Note: the PDK is modified. The flow below ran on ASAP7 with modified .lib files, in which the cells' delays, pin capacitances and power were randomly rescaled. The results are therefore not those of the original ASAP7. The other PDK files (.lef, .gds, wire RC) are unchanged.

### src/rtl/fifo_arb_pkg.sv
`default_nettype none
// ============================================================================
//  Module      : fifo_arb_pkg
//  Description : Shared types, default constants and a round-robin search
//                helper for the async_fifo write-side arbiter.
//  Revision    : 1.0 - initial release
// ============================================================================
package fifo_arb_pkg;

    // Default sizing for the arbiter and its interface.
    localparam int c_def_num_req    = 4;
    localparam int c_def_data_width = 8;
    localparam int c_def_burst_len  = 4;

    // Arbiter FSM states, explicit 1-bit encoding.
    typedef enum logic [0:0] {
        IDLE  = 1'b0,
        BURST = 1'b1
    } arb_state_t;

    // Result of a round-robin search: found flag plus winning index.
    typedef struct packed {
        logic       found;
        logic [3:0] idx;
    } pick_t;

    // Behavioural round-robin search over up to 16 requesters, starting one
    // past 'last' and wrapping modulo num_req.
    function automatic pick_t rr_pick(input logic [15:0] req_vec,
                                      input logic [3:0]  last,
                                      input int          num_req);
        pick_t res;
        int    k;
        res = '0;
        for (int i = 1; i <= 16; i++) begin
            k = (int'(last) + i) % num_req;
            if (i <= num_req && !res.found && req_vec[k[3:0]]) begin
                res.found = 1'b1;
                res.idx   = k[3:0];
            end
        end
        return res;
    endfunction

endpackage
`default_nettype wire

### src/rtl/fifo_wr_arbiter_if.sv
`default_nettype none
// ============================================================================
//  Module      : fifo_wr_arbiter_if
//  Description : Requester/FIFO-side signal bundle for fifo_wr_arbiter.
//                'master' is the arbiter view, 'slave' the environment view.
//  Revision    : 1.0 - initial release
// ============================================================================
interface fifo_wr_arbiter_if
    import fifo_arb_pkg::*;
#(
    parameter  int NUM_REQ    = c_def_num_req,
    parameter  int DATA_WIDTH = c_def_data_width,
    localparam int OWNER_W    = $clog2(NUM_REQ)
);
    logic [NUM_REQ-1:0]            req;
    logic [NUM_REQ*DATA_WIDTH-1:0] req_data;
    logic [NUM_REQ-1:0]            gnt;
    logic                          full;
    logic                          w_en;
    logic [DATA_WIDTH-1:0]         data_in;
    logic                          busy;
    logic [OWNER_W-1:0]            owner;

    modport master (
        input  req, req_data, full,
        output gnt, w_en, data_in, busy, owner
    );

    modport slave (
        output req, req_data, full,
        input  gnt, w_en, data_in, busy, owner
    );
endinterface
`default_nettype wire

### src/rtl/fifo_wr_arbiter_rr_pick_onehot.sv
`default_nettype none
// ============================================================================
//  Module      : rr_pick_onehot
//  Description : Combinational round-robin picker. Rotates the request
//                vector so the search starts one past 'i_last', isolates the
//                lowest set bit, and rotates back to a one-hot grant.
//  Revision    : 1.0 - initial release
// ============================================================================
module rr_pick_onehot #(
    parameter  int N = 4,
    localparam int W = $clog2(N)
) (
    input  wire logic [N-1:0] i_req,
    input  wire logic [W-1:0] i_last,
    output logic      [N-1:0] o_onehot,
    output logic      [W-1:0] o_idx,
    output logic              o_found
);
    logic [W-1:0] w_start;
    logic [N-1:0] w_rot;
    logic [N-1:0] w_pe;

    // Search origin is last+1, wrapped explicitly for non-power-of-2 N.
    assign w_start = (i_last == W'(N - 1)) ? '0 : i_last + W'(1);

    // Rotate so that bit 0 of w_rot is requester w_start.
    always_comb begin
        w_rot = '0;
        for (int i = 0; i < N; i++) begin
            w_rot[i] = i_req[W'((i + int'(w_start)) % N)];
        end
    end

    // Lowest set bit of the rotated vector is the winner.
    assign w_pe = w_rot & (~w_rot + N'(1));

    // Undo the rotation to get the grant in requester numbering.
    always_comb begin
        o_onehot = '0;
        for (int i = 0; i < N; i++) begin
            o_onehot[W'((i + int'(w_start)) % N)] = w_pe[i];
        end
    end

    // Encode the one-hot winner into an index.
    always_comb begin
        o_idx = '0;
        for (int i = 0; i < N; i++) begin
            if (o_onehot[i]) begin
                o_idx = o_idx | W'(i);
            end
        end
    end

    assign o_found = |i_req;
endmodule
`default_nettype wire

### src/rtl/fifo_wr_arbiter.sv
`default_nettype none
// ============================================================================
//  Module      : fifo_wr_arbiter
//  Description : Round-robin write-port scheduler in front of async_fifo.
//                One arbitration cycle (IDLE) precedes each burst of up to
//                BURST_LEN beats; FIFO 'full' stalls the owner in place.
//  Revision    : 1.0 - initial release
// ============================================================================
module fifo_wr_arbiter
    import fifo_arb_pkg::*;
#(
    parameter  int NUM_REQ    = c_def_num_req,
    parameter  int DATA_WIDTH = c_def_data_width,
    parameter  int BURST_LEN  = c_def_burst_len,
    localparam int OWNER_W    = $clog2(NUM_REQ)
) (
    input  wire logic          wclk,
    input  wire logic          wrst,
    fifo_wr_arbiter_if.master  bus
);
    localparam int CNT_W = $clog2(BURST_LEN + 1);

    arb_state_t         r_state;
    arb_state_t         w_state_nxt;
    logic [OWNER_W-1:0] r_owner;
    logic [OWNER_W-1:0] w_owner_nxt;
    logic [CNT_W-1:0]   r_beat_cnt;
    logic [CNT_W-1:0]   w_cnt_nxt;

    logic               w_req_own;
    logic               w_beat;
    logic [NUM_REQ-1:0] w_pick_onehot;
    logic [OWNER_W-1:0] w_pick_idx;
    logic               w_pick_found;

    rr_pick_onehot #(
        .N (NUM_REQ)
    ) u_pick (
        .i_req    (bus.req),
        .i_last   (r_owner),
        .o_onehot (w_pick_onehot),
        .o_idx    (w_pick_idx),
        .o_found  (w_pick_found)
    );

    // The one-hot view is for the read-side reuse of the picker.
    logic w_unused_onehot;
    assign w_unused_onehot = ^w_pick_onehot;

    assign w_req_own = bus.req[r_owner];
    assign w_beat    = (r_state == BURST) && w_req_own && !bus.full;

    // Reset gates the write strobe so a mid-burst reset never writes.
    assign bus.w_en    = w_beat && !wrst;
    assign bus.gnt     = NUM_REQ'(bus.w_en) << r_owner;
    assign bus.data_in = (r_state == BURST && !wrst)
                       ? bus.req_data[r_owner*DATA_WIDTH +: DATA_WIDTH]
                       : '0;
    assign bus.busy    = (r_state == BURST);
    assign bus.owner   = r_owner;

    // State, owner and beat counter registers.
    always_ff @(posedge wclk) begin
        if (wrst) begin
            r_state    <= IDLE;
            r_owner    <= OWNER_W'(NUM_REQ - 1);
            r_beat_cnt <= '0;
        end else begin
            r_state    <= w_state_nxt;
            r_owner    <= w_owner_nxt;
            r_beat_cnt <= w_cnt_nxt;
        end
    end

    // Next-state: arbitrate in IDLE, count beats and detect exit in BURST.
    always_comb begin
        w_state_nxt = r_state;
        w_owner_nxt = r_owner;
        w_cnt_nxt   = r_beat_cnt;
        case (r_state)
            IDLE: begin
                if (w_pick_found) begin
                    w_owner_nxt = w_pick_idx;
                    w_cnt_nxt   = '0;
                    w_state_nxt = BURST;
                end
            end
            BURST: begin
                if (!w_req_own) begin
                    w_state_nxt = IDLE;
                end else if (w_beat) begin
                    w_cnt_nxt = r_beat_cnt + CNT_W'(1);
                    if (r_beat_cnt == CNT_W'(BURST_LEN - 1)) begin
                        w_state_nxt = IDLE;
                    end
                end
            end
            default: w_state_nxt = IDLE;
        endcase
    end
endmodule
`default_nettype wire

### src/flat_wrapper.sv
// flat-port wrapper written by rule: the top's interface ports become plain ports
module fifo_wr_arbiter_flat import fifo_arb_pkg::*;
#(
    parameter  int NUM_REQ    = c_def_num_req,
    parameter  int DATA_WIDTH = c_def_data_width,
    parameter  int BURST_LEN  = c_def_burst_len,
    localparam int OWNER_W    = $clog2(NUM_REQ)
)
  (wclk, wrst, bus_req, bus_req_data, bus_full, bus_gnt, bus_w_en, bus_data_in, bus_busy, bus_owner);
  fifo_wr_arbiter_if #(.NUM_REQ(NUM_REQ), .DATA_WIDTH(DATA_WIDTH)) bus_i ();
  input  wire logic wclk;
  input  wire logic wrst;
  input wire logic [$bits(bus_i.req)-1:0] bus_req;
  input wire logic [$bits(bus_i.req_data)-1:0] bus_req_data;
  input wire logic [$bits(bus_i.full)-1:0] bus_full;
  output wire logic [$bits(bus_i.gnt)-1:0] bus_gnt;
  output wire logic [$bits(bus_i.w_en)-1:0] bus_w_en;
  output wire logic [$bits(bus_i.data_in)-1:0] bus_data_in;
  output wire logic [$bits(bus_i.busy)-1:0] bus_busy;
  output wire logic [$bits(bus_i.owner)-1:0] bus_owner;
  assign bus_i.req = bus_req;
  assign bus_i.req_data = bus_req_data;
  assign bus_i.full = bus_full;
  assign bus_gnt = bus_i.gnt;
  assign bus_w_en = bus_i.w_en;
  assign bus_data_in = bus_i.data_in;
  assign bus_busy = bus_i.busy;
  assign bus_owner = bus_i.owner;
  fifo_wr_arbiter #(.NUM_REQ(NUM_REQ), .DATA_WIDTH(DATA_WIDTH), .BURST_LEN(BURST_LEN)) u_core (.wclk(wclk), .wrst(wrst), .bus(bus_i));
endmodule
### config.mk
export PLATFORM = asap7
export DESIGN_NAME = fifo_wr_arbiter_flat
export DESIGN_NICKNAME = d
export VERILOG_FILES = /design/src/rtl/fifo_arb_pkg.sv /design/src/rtl/fifo_wr_arbiter_if.sv /design/src/rtl/fifo_wr_arbiter_rr_pick_onehot.sv /design/src/rtl/fifo_wr_arbiter.sv /design/src/flat_wrapper.sv
export SDC_FILE = /design/constraint.sdc
export NUM_CORES = 1
export LEC_CHECK = 0
export BC_NLDM_LIB_FILES = /design/modified/asap7sc7p5t_AO_RVT_FF_nldm_211120.lib /design/modified/asap7sc7p5t_INVBUF_RVT_FF_nldm_220122.lib /design/modified/asap7sc7p5t_OA_RVT_FF_nldm_211120.lib /design/modified/asap7sc7p5t_SIMPLE_RVT_FF_nldm_211120.lib /design/modified/asap7sc7p5t_SEQ_RVT_FF_nldm_220123.lib
export BUFFER_PORTS_ARGS = -buffer_cell BUFx4_ASAP7_75t_R
export CORE_MARGIN = 1
export CORE_UTILIZATION = 44
export CORNER = BC
export CTS_CLUSTER_DIAMETER = 30
export CTS_CLUSTER_SIZE = 25
export DETAILED_ROUTE_END_ITERATION = 12
export PLACE_DENSITY = 0.81
export SLEW_MARGIN = 20
export SYNTH_ARGS = -nofsm -noshare
export SYNTH_HDL_FRONTEND = slang
export SYNTH_SLANG_ARGS = --single-unit
### constraint.sdc
# times in ps, capacitances in fF
create_clock -name wclk -period 307 [get_ports wclk]
set_clock_uncertainty 20 [all_clocks]
set_input_delay 30.7 -clock wclk [delete_from_list [all_inputs] [get_ports wclk]]
set_output_delay 30.7 -clock wclk [all_outputs]
set_load 1 [all_outputs]
### asap7_excerpts/config.mk
# From asap7/config.mk (excerpt)
# A value set with ?= is a default, which the design's own settings replace.
export DONT_USE_CELLS          = *x1p*_ASAP7* *xp*_ASAP7*
export DONT_USE_CELLS          += SDF* ICG*
export PLACE_DENSITY ?= 0.60
export MIN_ROUTING_LAYER       ?= M2
export MIN_CLK_ROUTING_LAYER   ?= M4
export MAX_ROUTING_LAYER       ?= M7
### asap7_excerpts/tech.lef
# From asap7/lef/asap7_tech_1x_201209.lef (excerpt)
LAYER M2
  TYPE ROUTING ;
  DIRECTION HORIZONTAL ;
  WIDTH 0.018 ;
  PITCH 0.045 0.036 ;
END M2
LAYER M3
  TYPE ROUTING ;
  DIRECTION VERTICAL ;
  PITCH 0.036 ;
  WIDTH 0.018 ;
END M3
LAYER M4
  TYPE ROUTING ;
  DIRECTION HORIZONTAL ;
  PITCH 0.048 ;
  WIDTH 0.024 ;
END M4
LAYER M5
  TYPE ROUTING ;
  DIRECTION VERTICAL ;
  PITCH 0.048 ;
  WIDTH 0.024 ;
END M5
LAYER M6
  TYPE ROUTING ;
  DIRECTION HORIZONTAL ;
  PITCH 0.064 ;
  WIDTH 0.032 ;
END M6
LAYER M7
  TYPE ROUTING ;
  DIRECTION VERTICAL ;
  PITCH 0.064 ;
  WIDTH 0.032 ;
  TYPE ROUTING ;
  DIRECTION VERTICAL ;
END M7
# From asap7/lef/asap7sc7p5t_28_R_1x_220121a.lef (excerpt)
SITE asap7sc7p5t
  CLASS CORE ;
  SIZE 0.054 BY 0.270 ;
END asap7sc7p5t
### asap7_excerpts/setRC.tcl
# From asap7/setRC.tcl (excerpt)
# Resistance in kohm and capacitance in fF, per um of wire. Final timing uses extracted values instead.
set_layer_rc -layer M2 -resistance 4.62311E-02 -capacitance 1.84542E-01
set_layer_rc -layer M3 -resistance 3.63251E-02 -capacitance 1.53955E-01
set_layer_rc -layer M4 -resistance 2.03083E-02 -capacitance 1.89434E-01
set_layer_rc -layer M5 -resistance 1.93005E-02 -capacitance 1.71593E-01
set_layer_rc -layer M6 -resistance 1.18619E-02 -capacitance 1.76146E-01
set_layer_rc -layer M7 -resistance 1.25311E-02 -capacitance 1.47030E-01
set_wire_rc -signal -resistance 3.23151E-02 -capacitance 1.73323E-01
set_wire_rc -clock -resistance 5.13971E-02 -capacitance 1.44549E-01
### asap7_excerpts/modified/cells.lib
/* modified .lib (not the original values) */
/* Excerpt of the modified library that the flow read. Cells: for some kinds of gate, the type with
   the most total area after synthesis (run 1). It also covers part of the worst setup path after
   synthesis (run 1). Some of that path's arcs have their delay table, with only the index points
   near the path's slews and loads. Where several tables fit an arc's edges, the slowest sets its
   delay; tables that set no delay on this path are left out. Further tables are examples, with
   their first few index points only. All files have the units and conditions of the first.
   Everything else is left out. */
/* /design/modified/asap7sc7p5t_AO_RVT_FF_nldm_211120.lib (modified) */
library (asap7sc7p5t_AO_RVT_FF_nldm_211120) {
  delay_model : table_lookup;
  capacitive_load_unit (1,ff);
  leakage_power_unit : "1pW";
  time_unit : "1ps";
  voltage_unit : "1V";
  nom_voltage : 0.77;
  lu_table_template (delay_template_7x7_x1) {
    variable_1 : input_net_transition;
    variable_2 : total_output_net_capacitance;
  }
  power_lut_template (power_template_7x7_x1) {
    variable_1 : input_transition_time;
    variable_2 : total_output_net_capacitance;
  }
  cell (AO21x1_ASAP7_75t_R) {
    area : 0.08748;
    leakage_power () {
      value : 82.8353;
    }
    pin (Y) {
      direction : output;
      function : "(A1 * A2) + (B)";
      max_capacitance : 46.08;
      internal_power () {
        related_pin : "B";
        when : "(!A1 * !A2)";
        rise_power (power_template_7x7_x1) {
          index_1 ("5, 10");
          index_2 ("0.72, 1.44");
          values ( \
            "0.115844, 0.121293", \
            "0.110281, 0.114766" \
          );
        }
      }
    }
    pin (A1) {
      direction : input;
      capacitance : 0.558007;
      rise_capacitance : 0.558007;
      fall_capacitance : 0.550437;
    }
    pin (A2) {
      direction : input;
      capacitance : 0.570756;
      rise_capacitance : 0.570756;
      fall_capacitance : 0.570601;
    }
    pin (B) {
      direction : input;
      capacitance : 0.571017;
      rise_capacitance : 0.564136;
      fall_capacitance : 0.571017;
    }
  }
  cell (AO22x1_ASAP7_75t_R) {
    area : 0.13122;
    pin (Y) {
      direction : output;
      function : "(A1 * A2) + (B1 * B2)";
      max_capacitance : 46.08;
      timing () {
        related_pin : "A1";
        timing_sense : positive_unate;
        timing_type : combinational;
        when : "(A2 * !B1 * B2)";
        cell_rise (delay_template_7x7_x1) {
          index_1 ("5, 10");
          index_2 ("1.44, 2.88, 5.76");
          values ( \
            "19.412, 24.0299, 32.4199", \
            "20.4455, 25.0633, 33.4601" \
          );
        }
      }
    }
    pin (A1) {
      direction : input;
      capacitance : 0.373609;
      rise_capacitance : 0.373609;
      fall_capacitance : 0.373398;
    }
    pin (A2) {
      direction : input;
      capacitance : 0.405984;
      rise_capacitance : 0.401;
      fall_capacitance : 0.405984;
    }
    pin (B1) {
      direction : input;
      capacitance : 0.395537;
      rise_capacitance : 0.395537;
      fall_capacitance : 0.390865;
    }
    pin (B2) {
      direction : input;
      capacitance : 0.419516;
      rise_capacitance : 0.419516;
      fall_capacitance : 0.418997;
    }
  }
}
/* /design/modified/asap7sc7p5t_INVBUF_RVT_FF_nldm_220122.lib (modified) */
library (asap7sc7p5t_INVBUF_RVT_FF_nldm_211120) {
  lu_table_template (delay_template_7x7_x1) {
    variable_1 : input_net_transition;
    variable_2 : total_output_net_capacitance;
  }
  cell (BUFx2_ASAP7_75t_R) {
    area : 0.0729;
    leakage_power () {
      value : 83.4995;
    }
    pin (Y) {
      direction : output;
      function : "A";
      max_capacitance : 92.16;
    }
    pin (A) {
      direction : input;
      capacitance : 0.455863;
      rise_capacitance : 0.455863;
      fall_capacitance : 0.455598;
    }
  }
  cell (BUFx6f_ASAP7_75t_R) {
    area : 0.1458;
    pin (Y) {
      direction : output;
      function : "A";
      max_capacitance : 184.32;
      timing () {
        related_pin : "A";
        timing_sense : positive_unate;
        timing_type : combinational;
        cell_rise (delay_template_7x7_x1) {
          index_1 ("10, 20, 40");
          index_2 ("2.88, 5.76");
          values ( \
            "17.8573, 20.2234", \
            "21.4066, 23.8001", \
            "26.269, 28.7297" \
          );
        }
      }
    }
    pin (A) {
      direction : input;
      capacitance : 1.0532;
      rise_capacitance : 1.0532;
      fall_capacitance : 1.0504;
    }
  }
  cell (INVx1_ASAP7_75t_R) {
    area : 0.04374;
    leakage_power () {
      value : 31.3116;
    }
    pin (Y) {
      direction : output;
      function : "!A";
      max_capacitance : 46.08;
    }
    pin (A) {
      direction : input;
      capacitance : 0.711065;
      rise_capacitance : 0.711025;
      fall_capacitance : 0.711065;
    }
  }
  cell (INVx3_ASAP7_75t_R) {
    area : 0.0729;
    pin (Y) {
      direction : output;
      function : "!A";
      max_capacitance : 92.16;
      timing () {
        related_pin : "A";
        timing_sense : negative_unate;
        timing_type : combinational;
        cell_rise (delay_template_7x7_x1) {
          index_1 ("40, 80");
          index_2 ("1.44, 2.88");
          values ( \
            "11.1037, 14.6868", \
            "14.9946, 19.7206" \
          );
        }
      }
    }
    pin (A) {
      direction : input;
      capacitance : 2.03783;
      rise_capacitance : 2.03702;
      fall_capacitance : 2.03783;
    }
  }
}
/* /design/modified/asap7sc7p5t_OA_RVT_FF_nldm_211120.lib (modified) */
library (asap7sc7p5t_OA_RVT_FF_nldm_211120) {
  lu_table_template (delay_template_7x7_x1) {
    variable_1 : input_net_transition;
    variable_2 : total_output_net_capacitance;
  }
  cell (OA211x2_ASAP7_75t_R) {
    area : 0.11664;
    leakage_power () {
      value : 94.4882;
    }
    pin (Y) {
      direction : output;
      function : "(A1 * B * C) + (A2 * B * C)";
      max_capacitance : 92.16;
      timing () {
        related_pin : "A1";
        timing_sense : positive_unate;
        timing_type : combinational;
        cell_rise (delay_template_7x7_x1) {
          index_1 ("5, 10");
          index_2 ("1.44, 2.88");
          values ( \
            "25.5539, 29.3614", \
            "27.4279, 31.1091" \
          );
        }
      }
    }
    pin (A1) {
      direction : input;
      capacitance : 0.519519;
      rise_capacitance : 0.515173;
      fall_capacitance : 0.519519;
    }
    pin (A2) {
      direction : input;
      capacitance : 0.547602;
      rise_capacitance : 0.547264;
      fall_capacitance : 0.547602;
    }
    pin (B) {
      direction : input;
      capacitance : 0.419536;
      rise_capacitance : 0.419536;
      fall_capacitance : 0.413079;
    }
    pin (C) {
      direction : input;
      capacitance : 0.429371;
      rise_capacitance : 0.429371;
      fall_capacitance : 0.421576;
    }
  }
}
/* /design/modified/asap7sc7p5t_SIMPLE_RVT_FF_nldm_211120.lib (modified) */
library (asap7sc7p5t_SIMPLE_RVT_FF_nldm_250407) {
  lu_table_template (delay_template_7x7) {
    variable_1 : input_net_transition;
    variable_2 : total_output_net_capacitance;
  }
  power_lut_template (power_template_7x7) {
    variable_1 : input_transition_time;
    variable_2 : total_output_net_capacitance;
  }
  cell (AND2x2_ASAP7_75t_R) {
    area : 0.08748;
    cell_leakage_power : 65.8004;
    leakage_power () {
      value : 65.8004;
    }
    pin (Y) {
      direction : output;
      function : "(A * B)";
      max_capacitance : 92.16;
      internal_power () {
        related_pin : "B";
        rise_power (power_template_7x7) {
          index_1 ("5, 10, 20");
          index_2 ("1.44, 2.88, 5.76");
          values ( \
            "0.923958, 0.954813, 0.98451", \
            "0.909987, 0.936957, 0.969659", \
            "0.892405, 0.909086, 0.944115" \
          );
        }
      }
    }
    pin (A) {
      direction : input;
      capacitance : 0.452422;
      rise_capacitance : 0.452422;
      fall_capacitance : 0.443389;
    }
    pin (B) {
      direction : input;
      capacitance : 0.461609;
      rise_capacitance : 0.460911;
      fall_capacitance : 0.461609;
    }
  }
  cell (AND2x4_ASAP7_75t_R) {
    area : 0.1458;
    pin (Y) {
      direction : output;
      function : "(A * B)";
      max_capacitance : 184.32;
      timing () {
        related_pin : "A";
        timing_sense : positive_unate;
        timing_type : combinational;
        cell_rise (delay_template_7x7) {
          index_1 ("10, 20");
          index_2 ("2.88, 5.76, 11.52");
          values ( \
            "18.9173, 22.041, 27.4342", \
            "21.0442, 24.1864, 29.6185" \
          );
        }
      }
    }
    pin (A) {
      direction : input;
      capacitance : 0.902632;
      rise_capacitance : 0.902632;
      fall_capacitance : 0.884544;
    }
    pin (B) {
      direction : input;
      capacitance : 0.86984;
      rise_capacitance : 0.868296;
      fall_capacitance : 0.86984;
    }
  }
  cell (AND3x1_ASAP7_75t_R) {
    area : 0.08748;
    pin (Y) {
      direction : output;
      function : "(A * B * C)";
      max_capacitance : 46.08;
      timing () {
        related_pin : "C";
        timing_sense : positive_unate;
        timing_type : combinational;
        cell_rise (delay_template_7x7) {
          index_1 ("10, 20");
          index_2 ("0.72, 1.44");
          values ( \
            "22.255, 25.5054", \
            "23.7533, 27.0145" \
          );
        }
      }
    }
    pin (A) {
      direction : input;
      capacitance : 0.522658;
      rise_capacitance : 0.521938;
      fall_capacitance : 0.522658;
    }
    pin (B) {
      direction : input;
      capacitance : 0.489958;
      rise_capacitance : 0.489958;
      fall_capacitance : 0.481021;
    }
    pin (C) {
      direction : input;
      capacitance : 0.516334;
      rise_capacitance : 0.516334;
      fall_capacitance : 0.506782;
    }
  }
  cell (AND3x2_ASAP7_75t_R) {
    area : 0.10206;
    pin (Y) {
      direction : output;
      function : "(A * B * C)";
      max_capacitance : 92.16;
      timing () {
        related_pin : "C";
        timing_sense : positive_unate;
        timing_type : combinational;
        cell_rise (delay_template_7x7) {
          index_1 ("5, 10, 20");
          index_2 ("1.44, 2.88");
          values ( \
            "26.0744, 29.7389", \
            "26.9456, 30.6049", \
            "28.5426, 32.2037" \
          );
        }
      }
    }
    pin (A) {
      direction : input;
      capacitance : 0.523301;
      rise_capacitance : 0.522612;
      fall_capacitance : 0.523301;
    }
    pin (B) {
      direction : input;
      capacitance : 0.489868;
      rise_capacitance : 0.489868;
      fall_capacitance : 0.48108;
    }
    pin (C) {
      direction : input;
      capacitance : 0.516414;
      rise_capacitance : 0.516414;
      fall_capacitance : 0.506941;
    }
  }
  cell (NAND2x2_ASAP7_75t_R) {
    area : 0.1458;
    cell_leakage_power : 90.5491;
    leakage_power () {
      value : 90.5491;
    }
    pin (Y) {
      direction : output;
      function : "(!A) + (!B)";
      max_capacitance : 92.16;
      timing () {
        related_pin : "A";
        timing_sense : negative_unate;
        timing_type : combinational;
        cell_rise (delay_template_7x7) {
          index_1 ("5, 10, 20");
          index_2 ("1.44, 2.88, 5.76");
          values ( \
            "15.0964, 19.0509, 26.7271", \
            "18.3233, 22.3019, 30.027", \
            "23.9614, 28.7236, 36.7831" \
          );
        }
      }
    }
    pin (A) {
      direction : input;
      capacitance : 1.86819;
      rise_capacitance : 1.86819;
      fall_capacitance : 1.81221;
    }
    pin (B) {
      direction : input;
      capacitance : 1.97737;
      rise_capacitance : 1.97398;
      fall_capacitance : 1.97737;
    }
  }
  cell (NOR2x1_ASAP7_75t_R) {
    area : 0.08748;
    cell_leakage_power : 30.7348;
    leakage_power () {
      value : 30.7348;
    }
    pin (Y) {
      direction : output;
      function : "(!A * !B)";
      max_capacitance : 46.08;
      timing () {
        related_pin : "A";
        timing_sense : negative_unate;
        timing_type : combinational;
        cell_rise (delay_template_7x7) {
          index_1 ("5, 10, 20");
          index_2 ("0.72, 1.44");
          values ( \
            "11.2577, 14.392", \
            "13.2798, 16.5141", \
            "15.8849, 19.7412" \
          );
        }
      }
    }
    pin (A) {
      direction : input;
      capacitance : 0.81708;
      rise_capacitance : 0.789563;
      fall_capacitance : 0.81708;
    }
    pin (B) {
      direction : input;
      capacitance : 0.828143;
      rise_capacitance : 0.828143;
      fall_capacitance : 0.826673;
    }
  }
  cell (OR2x2_ASAP7_75t_R) {
    area : 0.08748;
    cell_leakage_power : 77.9633;
    leakage_power () {
      value : 77.9633;
    }
    pin (Y) {
      direction : output;
      function : "(A) + (B)";
      max_capacitance : 92.16;
      timing () {
        related_pin : "A";
        timing_sense : positive_unate;
        timing_type : combinational;
        cell_rise (delay_template_7x7) {
          index_1 ("5, 10");
          index_2 ("1.44, 2.88");
          values ( \
            "25.2821, 29.451", \
            "28.0446, 32.2027" \
          );
        }
      }
    }
    pin (A) {
      direction : input;
      capacitance : 0.57986;
      rise_capacitance : 0.567126;
      fall_capacitance : 0.57986;
    }
    pin (B) {
      direction : input;
      capacitance : 0.577762;
      rise_capacitance : 0.577762;
      fall_capacitance : 0.577186;
    }
  }
}
/* /design/modified/asap7sc7p5t_SEQ_RVT_FF_nldm_220123.lib (modified) */
library (asap7sc7p5t_SEQ_RVT_FF_nldm_220123) {
  lu_table_template (delay_template_7x7) {
    variable_1 : input_net_transition;
    variable_2 : total_output_net_capacitance;
  }
  power_lut_template (passive_power_template_7x1) {
    variable_1 : input_transition_time;
  }
  cell (DFFHQNx1_ASAP7_75t_R) {
    area : 0.2916;
    leakage_power () {
      value : 194.4;
    }
    pin (QN) {
      direction : output;
      function : "IQN";
      max_capacitance : 46.08;
      timing () {
        related_pin : "CLK";
        timing_sense : non_unate;
        timing_type : rising_edge;
        cell_fall (delay_template_7x7) {
          index_1 ("5, 10, 20");
          index_2 ("5.76, 11.52, 23.04");
          values ( \
            "76.6468, 99.1087, 140.54", \
            "78.9701, 101.41, 142.866", \
            "83.0935, 105.579, 146.991" \
          );
        }
      }
    }
    pin (CLK) {
      direction : input;
      capacitance : 0.412388;
      rise_capacitance : 0.408785;
      fall_capacitance : 0.412388;
      internal_power () {
        when : "(!D * !QN)";
        fall_power (passive_power_template_7x1) {
          index_1 ("5, 10");
          values ( \
            "0.671543, 0.666122" \
          );
        }
      }
    }
    pin (D) {
      direction : input;
      capacitance : 0.490866;
      rise_capacitance : 0.490866;
      fall_capacitance : 0.489212;
    }
    ff (IQN,IQNN) {
      clocked_on : "CLK";
      next_state : "!D";
    }
  }
}
The following results are with the modified .lib, not the original.
---- Cells and area after synthesis (run 1), for the excerpt's cell types ----
instances and area
  library cell     number  area of all instances (um^2)
  AND2x2           21      1.837
  AO21x1           21      1.837
  DFFHQNx1         6       1.750
  OA211x2          11      1.283
  OR2x2            8       0.700
  NOR2x1           6       0.525
  BUFx2            6       0.437
  AND3x2           4       0.408
  INVx1            7       0.306
  AND3x1           2       0.175
  AND2x4           1       0.146
  BUFx6f           1       0.146
  NAND2x2          1       0.146
  AO22x1           1       0.131
  INVx3            1       0.073
  other types (8)  12      1.385
  all cells        109     11.285

---- Slew, load and delay along the worst setup path after synthesis (run 1) ----
Ideal clock, no wire load.
start of the path
  kind .................................... flip-flop to output port
  launch clock arrival .................... 0.0 ps
arc by arc
  library cell  timing arc  transitions  slew at the input (ps)  load (fF)  arc delay (ps)
  DFFHQNx1      CLK->QN     rise->fall   0.0                     5.93       75.0
  INVx3         A->Y        fall->rise   59.3                    2.47       15.9
  AND2x4        A->Y        rise->rise   19.5                    1.45       19.4
  AO22x1        A1->Y       rise->rise   9.0                     1.87       21.6
  AND3x1        C->Y        rise->rise   16.8                    1.05       24.8
  BUFx6f        A->Y        rise->rise   14.1                    3.07       19.5
  AND3x2        C->Y        rise->rise   9.3                     1.00       25.7
at the end point
  arrival ................................. 201.9 ps
  data required time ...................... 256.3 ps
  path slack .............................. 54.4 ps

The following results are with the modified .lib, not the original.
==> reports/results.tsv, run 1 <==
stage	metric	value	unit
outcome	status	finished, violations left	
outcome	failing checks	negative setup slack	
floorplan	# IOs	55	
worst_setup_path	CP Data Required Time	256	ps
clock_network	CTS Buf Count	3	
final_layout	share of cells above drive strength 1	0.744	
floorplan	DIE WIDTH	7.06	µm
synth	Yosys Warn Count	1	
synth	largest cells by area after synthesis	AND2x2 16%, AO21x1 16%, DFFHQNx1 16%, OA211x2 11%, OR2x2 6.2%	
worst_setup_path	CP endpoint kind	output pin	
drt	post-route ant nets	0	
floorplan	FP Rows	18	
worst_setup_path	critical-path cell list	BUFx3 > AND2x4 > AO21x1 > OR2x2 > OA211x2 > BUFx6f	
sta	Final Cycle Share	1.03	
synth	Post-Syn Area	11.3	µm²
pwr	Sw Pwr	42.6	µW
sta	setup ws final	-8.62	ps
drt	Vias/cell	5.93	
sta	RSZ-0062 raised after global routing	yes	
drt	Routed WL per cell	1.58	µm
clock_network	CTS Root Cell	BUFx2	
pwr	Pwr Total	146	µW
pwr	Lkg Pwr	0.0132	µW
pwr	Combinational Power Share	0.640	
final_layout	area growth from synthesis to layout	71.4	%
floorplan	die area	49.9	µm²
synth	Post-synth top cells	21 x AND2x2, 21 x AO21x1, 11 x OA211x2	
worst_setup_path	CP max stage cell	DFFHQNx1	
worst_setup_path	CP max FO	5	
sta	worst hold slack	7.94	ps
synth	ys async rst share	0	
placement	placed wire-length estimate	263	µm
drt	M4 WL post-DR	24	µm
hold_path	Worst Hold Class	in2reg	
synth	Distinct cells, synth	23	
synth	Yosys reg bits	6	
worst_setup_path	kind of critical path	reg2out	
sta	Slew Limit Fails	0	
floorplan	Starting Density	0.462	
sta	relative slew slack	0.777	
synth	syn avg cell area	0.104	µm²
final_layout	Storage cell area	1.76	µm²
pwr	P_int	104	µW
clock_network	CTS Buffer Depth	2	
placement	port bufs	54	
worst_setup_path	startpoint types	flip-flop	
run	max-cap viol count	0	
clock_network	latest clock arrival within the worst-skew pair	37	ps
synth	Yosys top cell area share	0.163	
pwr	switching share of power	0.291	
drt	iteration count of the initial detailed-routing pass	4	
floorplan	Core Area	24.4	µm²
drt	M3 Routed Length	160	µm
drt	Post-route DRC	0	
sta	Slew @ Worst Pin	71.2	ps
pwr	pwr dens	7570	mW/mm²
final_layout	area of the multi-input gates	8.97	µm²
global_routing	largest net degree at the start of global routing	14	
sta	final setup fails	8	
global_routing	All-Layer GR Usage	0.0815	
final_layout	# nets final	209	
worst_setup_path	Reg2Reg Setup Slack	70	ps
worst_setup_path	Worst Path Arrival	265	ps
global_routing	gr ovfl total	0	
clock_network	CTS Sinks	6	
drt	first-iteration detailed-routing DRC count	20	
drt	via count	1209	
clock_network	htree depth	1	
synth	Post-synth top flop	DFFHQNx1	
floorplan	Die H	7.06	µm
sta	fmax	3170	MHz
pwr	clock group share of total power	0.140	
synth	post-synthesis sequential area ratio	0.155	
clock_network	CTS tree	built	
pwr	Flop pwr share	0.220	
drt	detailed-route wire length	323	µm
placement	GP Congestion	0.488	
global_routing	first-pass GRT wire length	518	µm
synth	Syn Nets	148	
sta	minimum clock period	316	ps
global_routing	vias in the first global route	1207	
drt	M2 WL	106	µm
clock_network	Clock transition at path regs	12	ps
synth	Post-Synthesis Cells	109	
synth	Yosys top cell by area	AND2x2	
sta	final hold violation count	0	
pwr	maximum VDD drop	3.38	mV
final_layout	Ant. Diodes	0	
final_layout	fillcell total	137	
worst_setup_path	Critical Path Max Stage Delay	72	ps
metrics by stage:
stage	setup WS (ps)	setup TNS [ps]	cells	utilization	instance area [µm²]
6_report	-8.62	-55.5	204	0.793	19.3
5_1_grt	-15.2	-102	204	0.793	19.3
4_1_cts	-7.28	-45.7	203	0.775	18.9
3_5_place_dp	26.5	0	196	0.722	17.6
3_3_place_gp	28.6	0	196	0.722	17.6
2_1_floorplan	54.4	0	109	-	11.3
logic make-up (layout without fill, tap and decap cells):
| family | count (synthesis) | after routing | share of synthesized area |
|---|---|---|---|
| and+or+nand+nor | 45 | 45 | 0.368 |
| AOI/OAI and AO/OA | 42 | 42 | 0.384 |
| buffers and inverters | 16 | 75 | 0.0930 |
| DFF | 6 | 6 | 0.155 |
routing by layer:
metal	share of wire	up-vias	GRT usage
M1	-	499	-
M2	0.33	597	0.148
M3	0.50	74	0.169
M4	0.074	39	0.0342
M5	0.096	0	0.0478
M6	0	0	0
M7	0	-	0
sequential cells by signal, summed over array words and instances, names as in the netlist:
register / count
u_core.r_beat_cnt: 3
u_core.bus.owner: 2
u_core.bus.busy: 1
repair_timing:
item,4_1_cts,5_1_grt
pin swaps,7,10
hold buffers,1,0
gates resized for setup,27,8
setup endpoints to repair,12,12
setup buffers,3,1
endpoints found under the hold margin,2,0
cell type report:
cell class / instances / share of cell area
multi-input combinational: 87 / 0.463
clock buffer: 3 / 0.0113
tap: 36 / 0.0543
sequential: 6 / 0.0912
inverter: 8 / 0.0203
timing repair buffer: 64 / 0.359
layout by cell type (no fill, tap or decap), drive strengths merged:
master,instances
AND2,22
NOR2,6
DFFHQN,6
AO21,21
INV,8
OA21,5
OR4,1
OAI22,1
AO22,1
AO32,1
NAND2,1
AND4,1
OA211,11
AND3,6
OR2,8
AO221,1
AOI22,1
BUF,67
worst max-delay path: cells and delay by family (launching register included):
family	cells	cell delay (ps)
AOI/OAI and AO/OA	2	54
buffers and inverters	2	55
DFF	1	72
and+or+nand+nor	2	46
path summary, 6_finish.rpt:
| kind | start | depth (start not counted) | end |
|---|---|---|---|
| min reg2reg | u_core.r_beat_cnt[1] | 2 | u_core.r_beat_cnt[1] |
| min | bus_req[0] | 3 | u_core.bus.owner[0] |
| max reg2reg | u_core.bus.owner[0] | 6 | u_core.r_beat_cnt[1] |
| max | u_core.bus.owner[0] | 6 | bus_data_in[6] |
power groups by stage:
stage | combinational [µW] | clock, µW | sequential [µW]
5_1_grt | 97.3 | 21.4 | 32.4
3_3_place_gp | 82.0 | 0 | 32.6
2_1_floorplan | 56.4 | 0 | 32.5
3_5_place_dp | 82.6 | 0 | 32.6
4_1_cts | 90.9 | 20.3 | 32.3
6_report | 93.7 | 20.4 | 32.2
No activity file was read; power rests on OpenSTA's default activity.
==> inputs of run 2 (changes only) <==
--- a/config.mk
+++ b/config.mk
@@ -13,6 +13,7 @@
 export CTS_CLUSTER_DIAMETER = 30
 export CTS_CLUSTER_SIZE = 25
 export DETAILED_ROUTE_END_ITERATION = 12
+export MAX_ROUTING_LAYER = M5
 export PLACE_DENSITY = 0.81
 export SLEW_MARGIN = 20
 export SYNTH_ARGS = -nofsm -noshare
The following results are with the modified .lib, not the original.
==> reports/results.tsv, run 2 (synthesis gave the netlist of run 1 again) <==
stage	metric	value	unit
sta	Slew Limit Fails	0	
floorplan	Core Area	24.4	µm²
final_layout	final instance area	19.4	µm²
global_routing	M2 usage	0.146	
pwr	Lkg Pwr	0.0133	µW
drt	iteration count of the initial detailed-routing pass	3	
outcome	failing checks	negative setup slack	
worst_setup_path	CP max FO	6	
global_routing	vias in the first global route	1236	
sta	RSZ-0062 raised after global routing	yes	
sta	final hold violation count	0	
global_routing	first-pass GRT wire length	526	µm
global_routing	Top Usage Layer GRT	M3	
worst_setup_path	Worst Path Arrival	265	ps
drt	Routed WL per cell	1.55	µm
clock_network	CTS Root Cell	BUFx2	
sta	final setup fails	8	
global_routing	M4 Use GR	0.0317	
sta	fmax	3160	MHz
final_layout	Ant. Diodes	0	
run	max-cap viol count	0	
drt	first-iteration detailed-routing DRC count	35	
placement	GP Congestion	0.504	
pwr	maximum VDD drop	3.63	mV
final_layout	area growth from synthesis to layout	72.1	%
sta	Slew @ Worst Pin	72.3	ps
drt	Vias/cell	5.73	
pwr	pwr dens	7550	mW/mm²
hold_path	Worst Hold Class	in2reg	
floorplan	DIE WIDTH	7.06	µm
final_layout	max reg flops	3	
clock_network	CTS tree	built	
clock_network	CTS Sinks	6	
worst_setup_path	CP Data Required Time	256	ps
sta	worst hold slack	10.8	ps
clock_network	Clock transition at path regs	12	ps
sta	Final Cycle Share	1.03	
final_layout	share of cells above drive strength 1	0.750	
global_routing	All-Layer GR Usage	0.106	
placement	port bufs	54	
final_layout	fillcell total	126	
final_layout	area of the multi-input gates	8.97	µm²
final_layout	commonest non-fill, non-tap cell in the layout	BUFx4	
floorplan	Starting Density	0.462	
global_routing	gr ovfl total	0	
clock_network	CTS Buf Count	3	
placement	pre-CTS worst setup slack	25.1	ps
sta	setup ws final	-8.97	ps
final_layout	# nets final	209	
final_layout	Biggest register	u_core.r_beat_cnt	
worst_setup_path	kind of critical path	reg2out	
clock_network	CTS Buffer Depth	2	
final_layout	most frequent cells in the layout	42 x BUFx4, 21 x AO21x1, 15 x AND2x2	
global_routing	M3 usage	0.172	
drt	via count	1168	
outcome	status	finished, violations left	
placement	Placement Cell Area	17.6	µm²
drt	detailed-route wire length	316	µm
worst_setup_path	startpoint types	flip-flop	
floorplan	Die H	7.06	µm
floorplan	# IOs	55	
final_layout	Storage cell area	1.78	µm²
clock_network	latest clock arrival within the worst-skew pair	37	ps
clock_network	htree depth	1	
floorplan	FP Rows	18	
drt	Post-route DRC	0	
sta	minimum clock period	316	ps
sta	relative slew slack	0.774	
global_routing	largest net degree at the start of global routing	14	
worst_setup_path	CP endpoint kind	output pin	
placement	placed wire-length estimate	264	µm
drt	post-route ant nets	0	
floorplan	die area	49.9	µm²
==> run 2: power breakdown <==
part	internal (µW)	leakage (µW)	total, µW	switching (µW)
registers	29.6	0.00130	32.6	2.99
logic	64.0	0.0119	94.1	30.0
clock network	10.8	0.000125	20.1	9.31
total	104	0.0133	147	42.3
==> run 2: what timing repair did <==
action / CTS / global route
hold buffers: 1 / 0
gates resized for setup: 29 / 9
hold endpoints to repair: 2 / 0
setup endpoints to repair: 12 / 12
pin swaps: 10 / 5
setup buffers: 4 / 0
==> run 2: critical path, cell delays in order, from the launching register on <==
cell,delay (ps)
DFFHQNx2,77
BUFx6f,30
AND2x4,18
AO21x1,17
OR2x2,28
OA211x2,38
BUFx6f,20
==> run 2: area by class of cell <==
class / instances / share of cell area
clock buffers: 3 / 0.0113
inverters: 8 / 0.0203
multi-input cells: 87 / 0.462
flip-flops and latches: 6 / 0.0916
well taps: 36 / 0.0541
repair buffers: 64 / 0.361
==> run 2: through the flow <==
step,utilization,TNS [ps],std cells,total power [µW]
2_1_floorplan,-,0,109,88.9
3_3_place_gp,0.722,0,196,115
3_5_place_dp,0.722,0,196,115
4_1_cts,0.786,-52.8,204,145
5_1_grt,0.796,-96.6,204,151
6_report,0.796,-55.7,204,147
==> run 2: worst paths after layout <==
path / slack [ps] / startpoint / end / cells past startpoint
hold reg to reg: 62 / u_core.r_beat_cnt[1] / u_core.r_beat_cnt[1] / 2
setup reg to reg: 55 / u_core.bus.owner[0] / u_core.r_beat_cnt[2] / 6
setup / recovery: -9 / u_core.bus.owner[0] / bus_data_in[7] / 6
hold / removal: 11 / bus_req[0] / u_core.bus.owner[0] / 3
==> run 2: metal layers <==
metal	up-vias	wire length, µm
M1	499	-
M2	551	103
M3	79	153
M4	39	24
M5	0	34
M6	0	0
M7	-	0
==> inputs of run 3 (changes only) <==
--- a/config.mk
+++ b/config.mk
@@ -14,8 +14,9 @@
 export CTS_CLUSTER_SIZE = 25
 export DETAILED_ROUTE_END_ITERATION = 12
 export MAX_ROUTING_LAYER = M5
-export PLACE_DENSITY = 0.81
+export PLACE_DENSITY = 0.77
 export SLEW_MARGIN = 20
 export SYNTH_ARGS = -nofsm -noshare
 export SYNTH_HDL_FRONTEND = slang
 export SYNTH_SLANG_ARGS = --single-unit
+export TNS_END_PERCENT = 20
The following results are with the modified .lib, not the original.
==> reports/results.tsv, run 3 (synthesis gave the netlist of run 1 again) <==
stage	metric	value	unit
clock_network	latest clock arrival within the worst-skew pair	36	ps
drt	first-iteration detailed-routing DRC count	28	
sta	Slew @ Worst Pin	79.3	ps
global_routing	gr ovfl total	0	
worst_setup_path	CP Data Required Time	256	ps
drt	iteration count of the initial detailed-routing pass	4	
final_layout	Biggest register	u_core.r_beat_cnt	
global_routing	first-pass GRT wire length	544	µm
clock_network	CTS Root Cell	BUFx2	
placement	GP Congestion	0.526	
floorplan	DIE WIDTH	7.06	µm
placement	port bufs	54	
placement	placed wire-length estimate	249	µm
worst_setup_path	startpoint types	flip-flop	
drt	Vias/cell	5.94	
worst_setup_path	r2r worst-path depth	8	
worst_setup_path	CP max FO	6	
floorplan	die area	49.9	µm²
global_routing	All-Layer GR Usage	0.107	
sta	minimum clock period	315	ps
drt	post-route ant nets	0	
sta	relative slew slack	0.752	
clock_network	CTS tree	built	
sta	worst hold slack	9.60	ps
sta	Slew Limit Fails	0	
final_layout	area of the multi-input gates	8.79	µm²
clock_network	CTS Buffer Depth	2	
pwr	Pwr Total	146	µW
floorplan	# IOs	55	
floorplan	Core Area	24.4	µm²
placement	dpl cells	194	
clock_network	htree depth	1	
pwr	Lkg Pwr	0.0133	µW
clock_network	CTS Buf Count	3	
global_routing	largest net degree at the start of global routing	14	
clock_network	CTS Sinks	6	
final_layout	final core occ	0.798	
outcome	status	finished, violations left	
drt	Post-route DRC	0	
floorplan	Die H	7.06	µm
drt	Routed WL per cell	1.55	µm
placement	Placement Cell Area	17.5	µm²
floorplan	Starting Density	0.462	
worst_setup_path	Worst Path Arrival	265	ps
hold_path	Worst Hold Launch	bus_req[0]	
hold_path	Worst Hold Class	in2reg	
clock_network	Clock transition at path regs	11	ps
sta	RSZ-0062 raised after global routing	yes	
worst_setup_path	Reg2Reg Setup Slack	31	ps
final_layout	fillcell total	136	
final_layout	share of cells above drive strength 1	0.749	
worst_setup_path	capture point of the worst reg-to-reg path	u_core.r_beat_cnt[1]	
hold_path	hold depth	3	
drt	via count	1229	
run	max-cap viol count	0	
final_layout	area growth from synthesis to layout	72.6	%
worst_setup_path	Crit Reg-Reg Startpoint	u_core.bus.owner[0]	
final_layout	Ant. Diodes	0	
worst_setup_path	CP endpoint kind	output pin	
sta	final hold violation count	0	
final_layout	final non-filler cell total	207	
worst_setup_path	crit path from	u_core.bus.owner[0]	
final_layout	most frequent cells in the layout	42 x BUFx4, 21 x AO21x1, 19 x AND2x2	
hold_path	Min-Delay Endpoint	u_core.bus.owner[0]	
sta	fmax	3170	MHz
worst_setup_path	kind of critical path	reg2out	
outcome	failing checks	negative setup slack	
sta	setup ws final	-8.45	ps
floorplan	FP Rows	18	
final_layout	# nets final	212	
final_layout	final instance area	19.5	µm²
final_layout	max reg flops	3	
final_layout	commonest non-fill, non-tap cell in the layout	BUFx4	
sta	final setup fails	12	
global_routing	vias in the first global route	1228	
pwr	pwr dens	7470	mW/mm²
sta	Final Cycle Share	1.03	
pwr	maximum VDD drop	4.68	mV
final_layout	Storage cell area	1.75	µm²
drt	detailed-route wire length	320	µm
==> run 3: cell types whose count changed in the layout (fill, tap and decap cells not counted) <==
cell | previous run | this run
AND2x2 | 15 | 19
NOR2x2 | 0 | 1
BUFx6f | 12 | 14
NOR2x1 | 6 | 5
BUFx3 | 5 | 10
DFFHQNx2 | 2 | 0
AND2x4 | 7 | 3
BUFx4f | 4 | 0
DFFHQNx1 | 4 | 6
==> run 3: what timing repair did <==
action	CTS	global route
pin swaps	5	4
resized for setup	35	0
hold endpoints to repair	2	0
hold buffers	1	0
endpoints found under the setup margin	13	13
setup buffers	6	1
cloned	2	0
==> run 3: area by class of cell <==
class / instances / share of cell area
Multi-Input combinational cell: 87 / 0.451
Timing Repair Buffer: 67 / 0.374
Sequential cell: 6 / 0.0898
Tap cell: 36 / 0.0539
Inverter: 8 / 0.0202
Clock buffer: 3 / 0.0112
==> run 3: routing by layer <==
layer	wire length, µm	track usage	vias to the layer above	part of all wire
M1	-	-	505	-
M2	109	0.171	601	0.34
M3	151	0.160	90	0.47
M4	35	0.0367	33	0.11
M5	24	0.0358	0	0.075
M6	0	-	0	0
M7	0	-	-	0
==> run 3: worst max path at each step <==
| stage | end | slack, ps | cells past startpoint |
|---|---|---|---|
| 6_report | bus_gnt[2] | -8 | 7 |
| 5_1_grt | bus_gnt[3] | -16 | 7 |
| 4_1_cts | bus_gnt[3] | -7 | 7 |
| 3_5_place_dp | bus_gnt[3] | 15 | 7 |
| 3_3_place_gp | bus_gnt[2] | 18 | 7 |
| 2_1_floorplan | bus_gnt[0] | 54 | 6 |
==> run 3: worst max-delay path, cell delays in order (launching register included) <==
cell and delay, ps:
DFFHQNx1 73, BUFx6f 30, AND2x4 18, AO21x1 14, AO22x2 22, AND3x4 28
AND3x2 27, BUFx6f 17
==> run 3: through the flow <==
stage                     setup WS [ps]  setup TNS (ps)
after global routing              -15.6            -151
after global placement             17.6               0
after floorplan                    54.4               0
final                             -8.45           -60.2
after CTS                         -6.95           -55.6
after detailed placement           15.4               0
==> run 3: report_power, final <==
part / internal, µW / switching (µW) / total (µW)
combinational: 63.8 / 30.1 / 93.9
clock: 10.8 / 8.49 / 19.2
sequential: 29.3 / 3.05 / 32.3
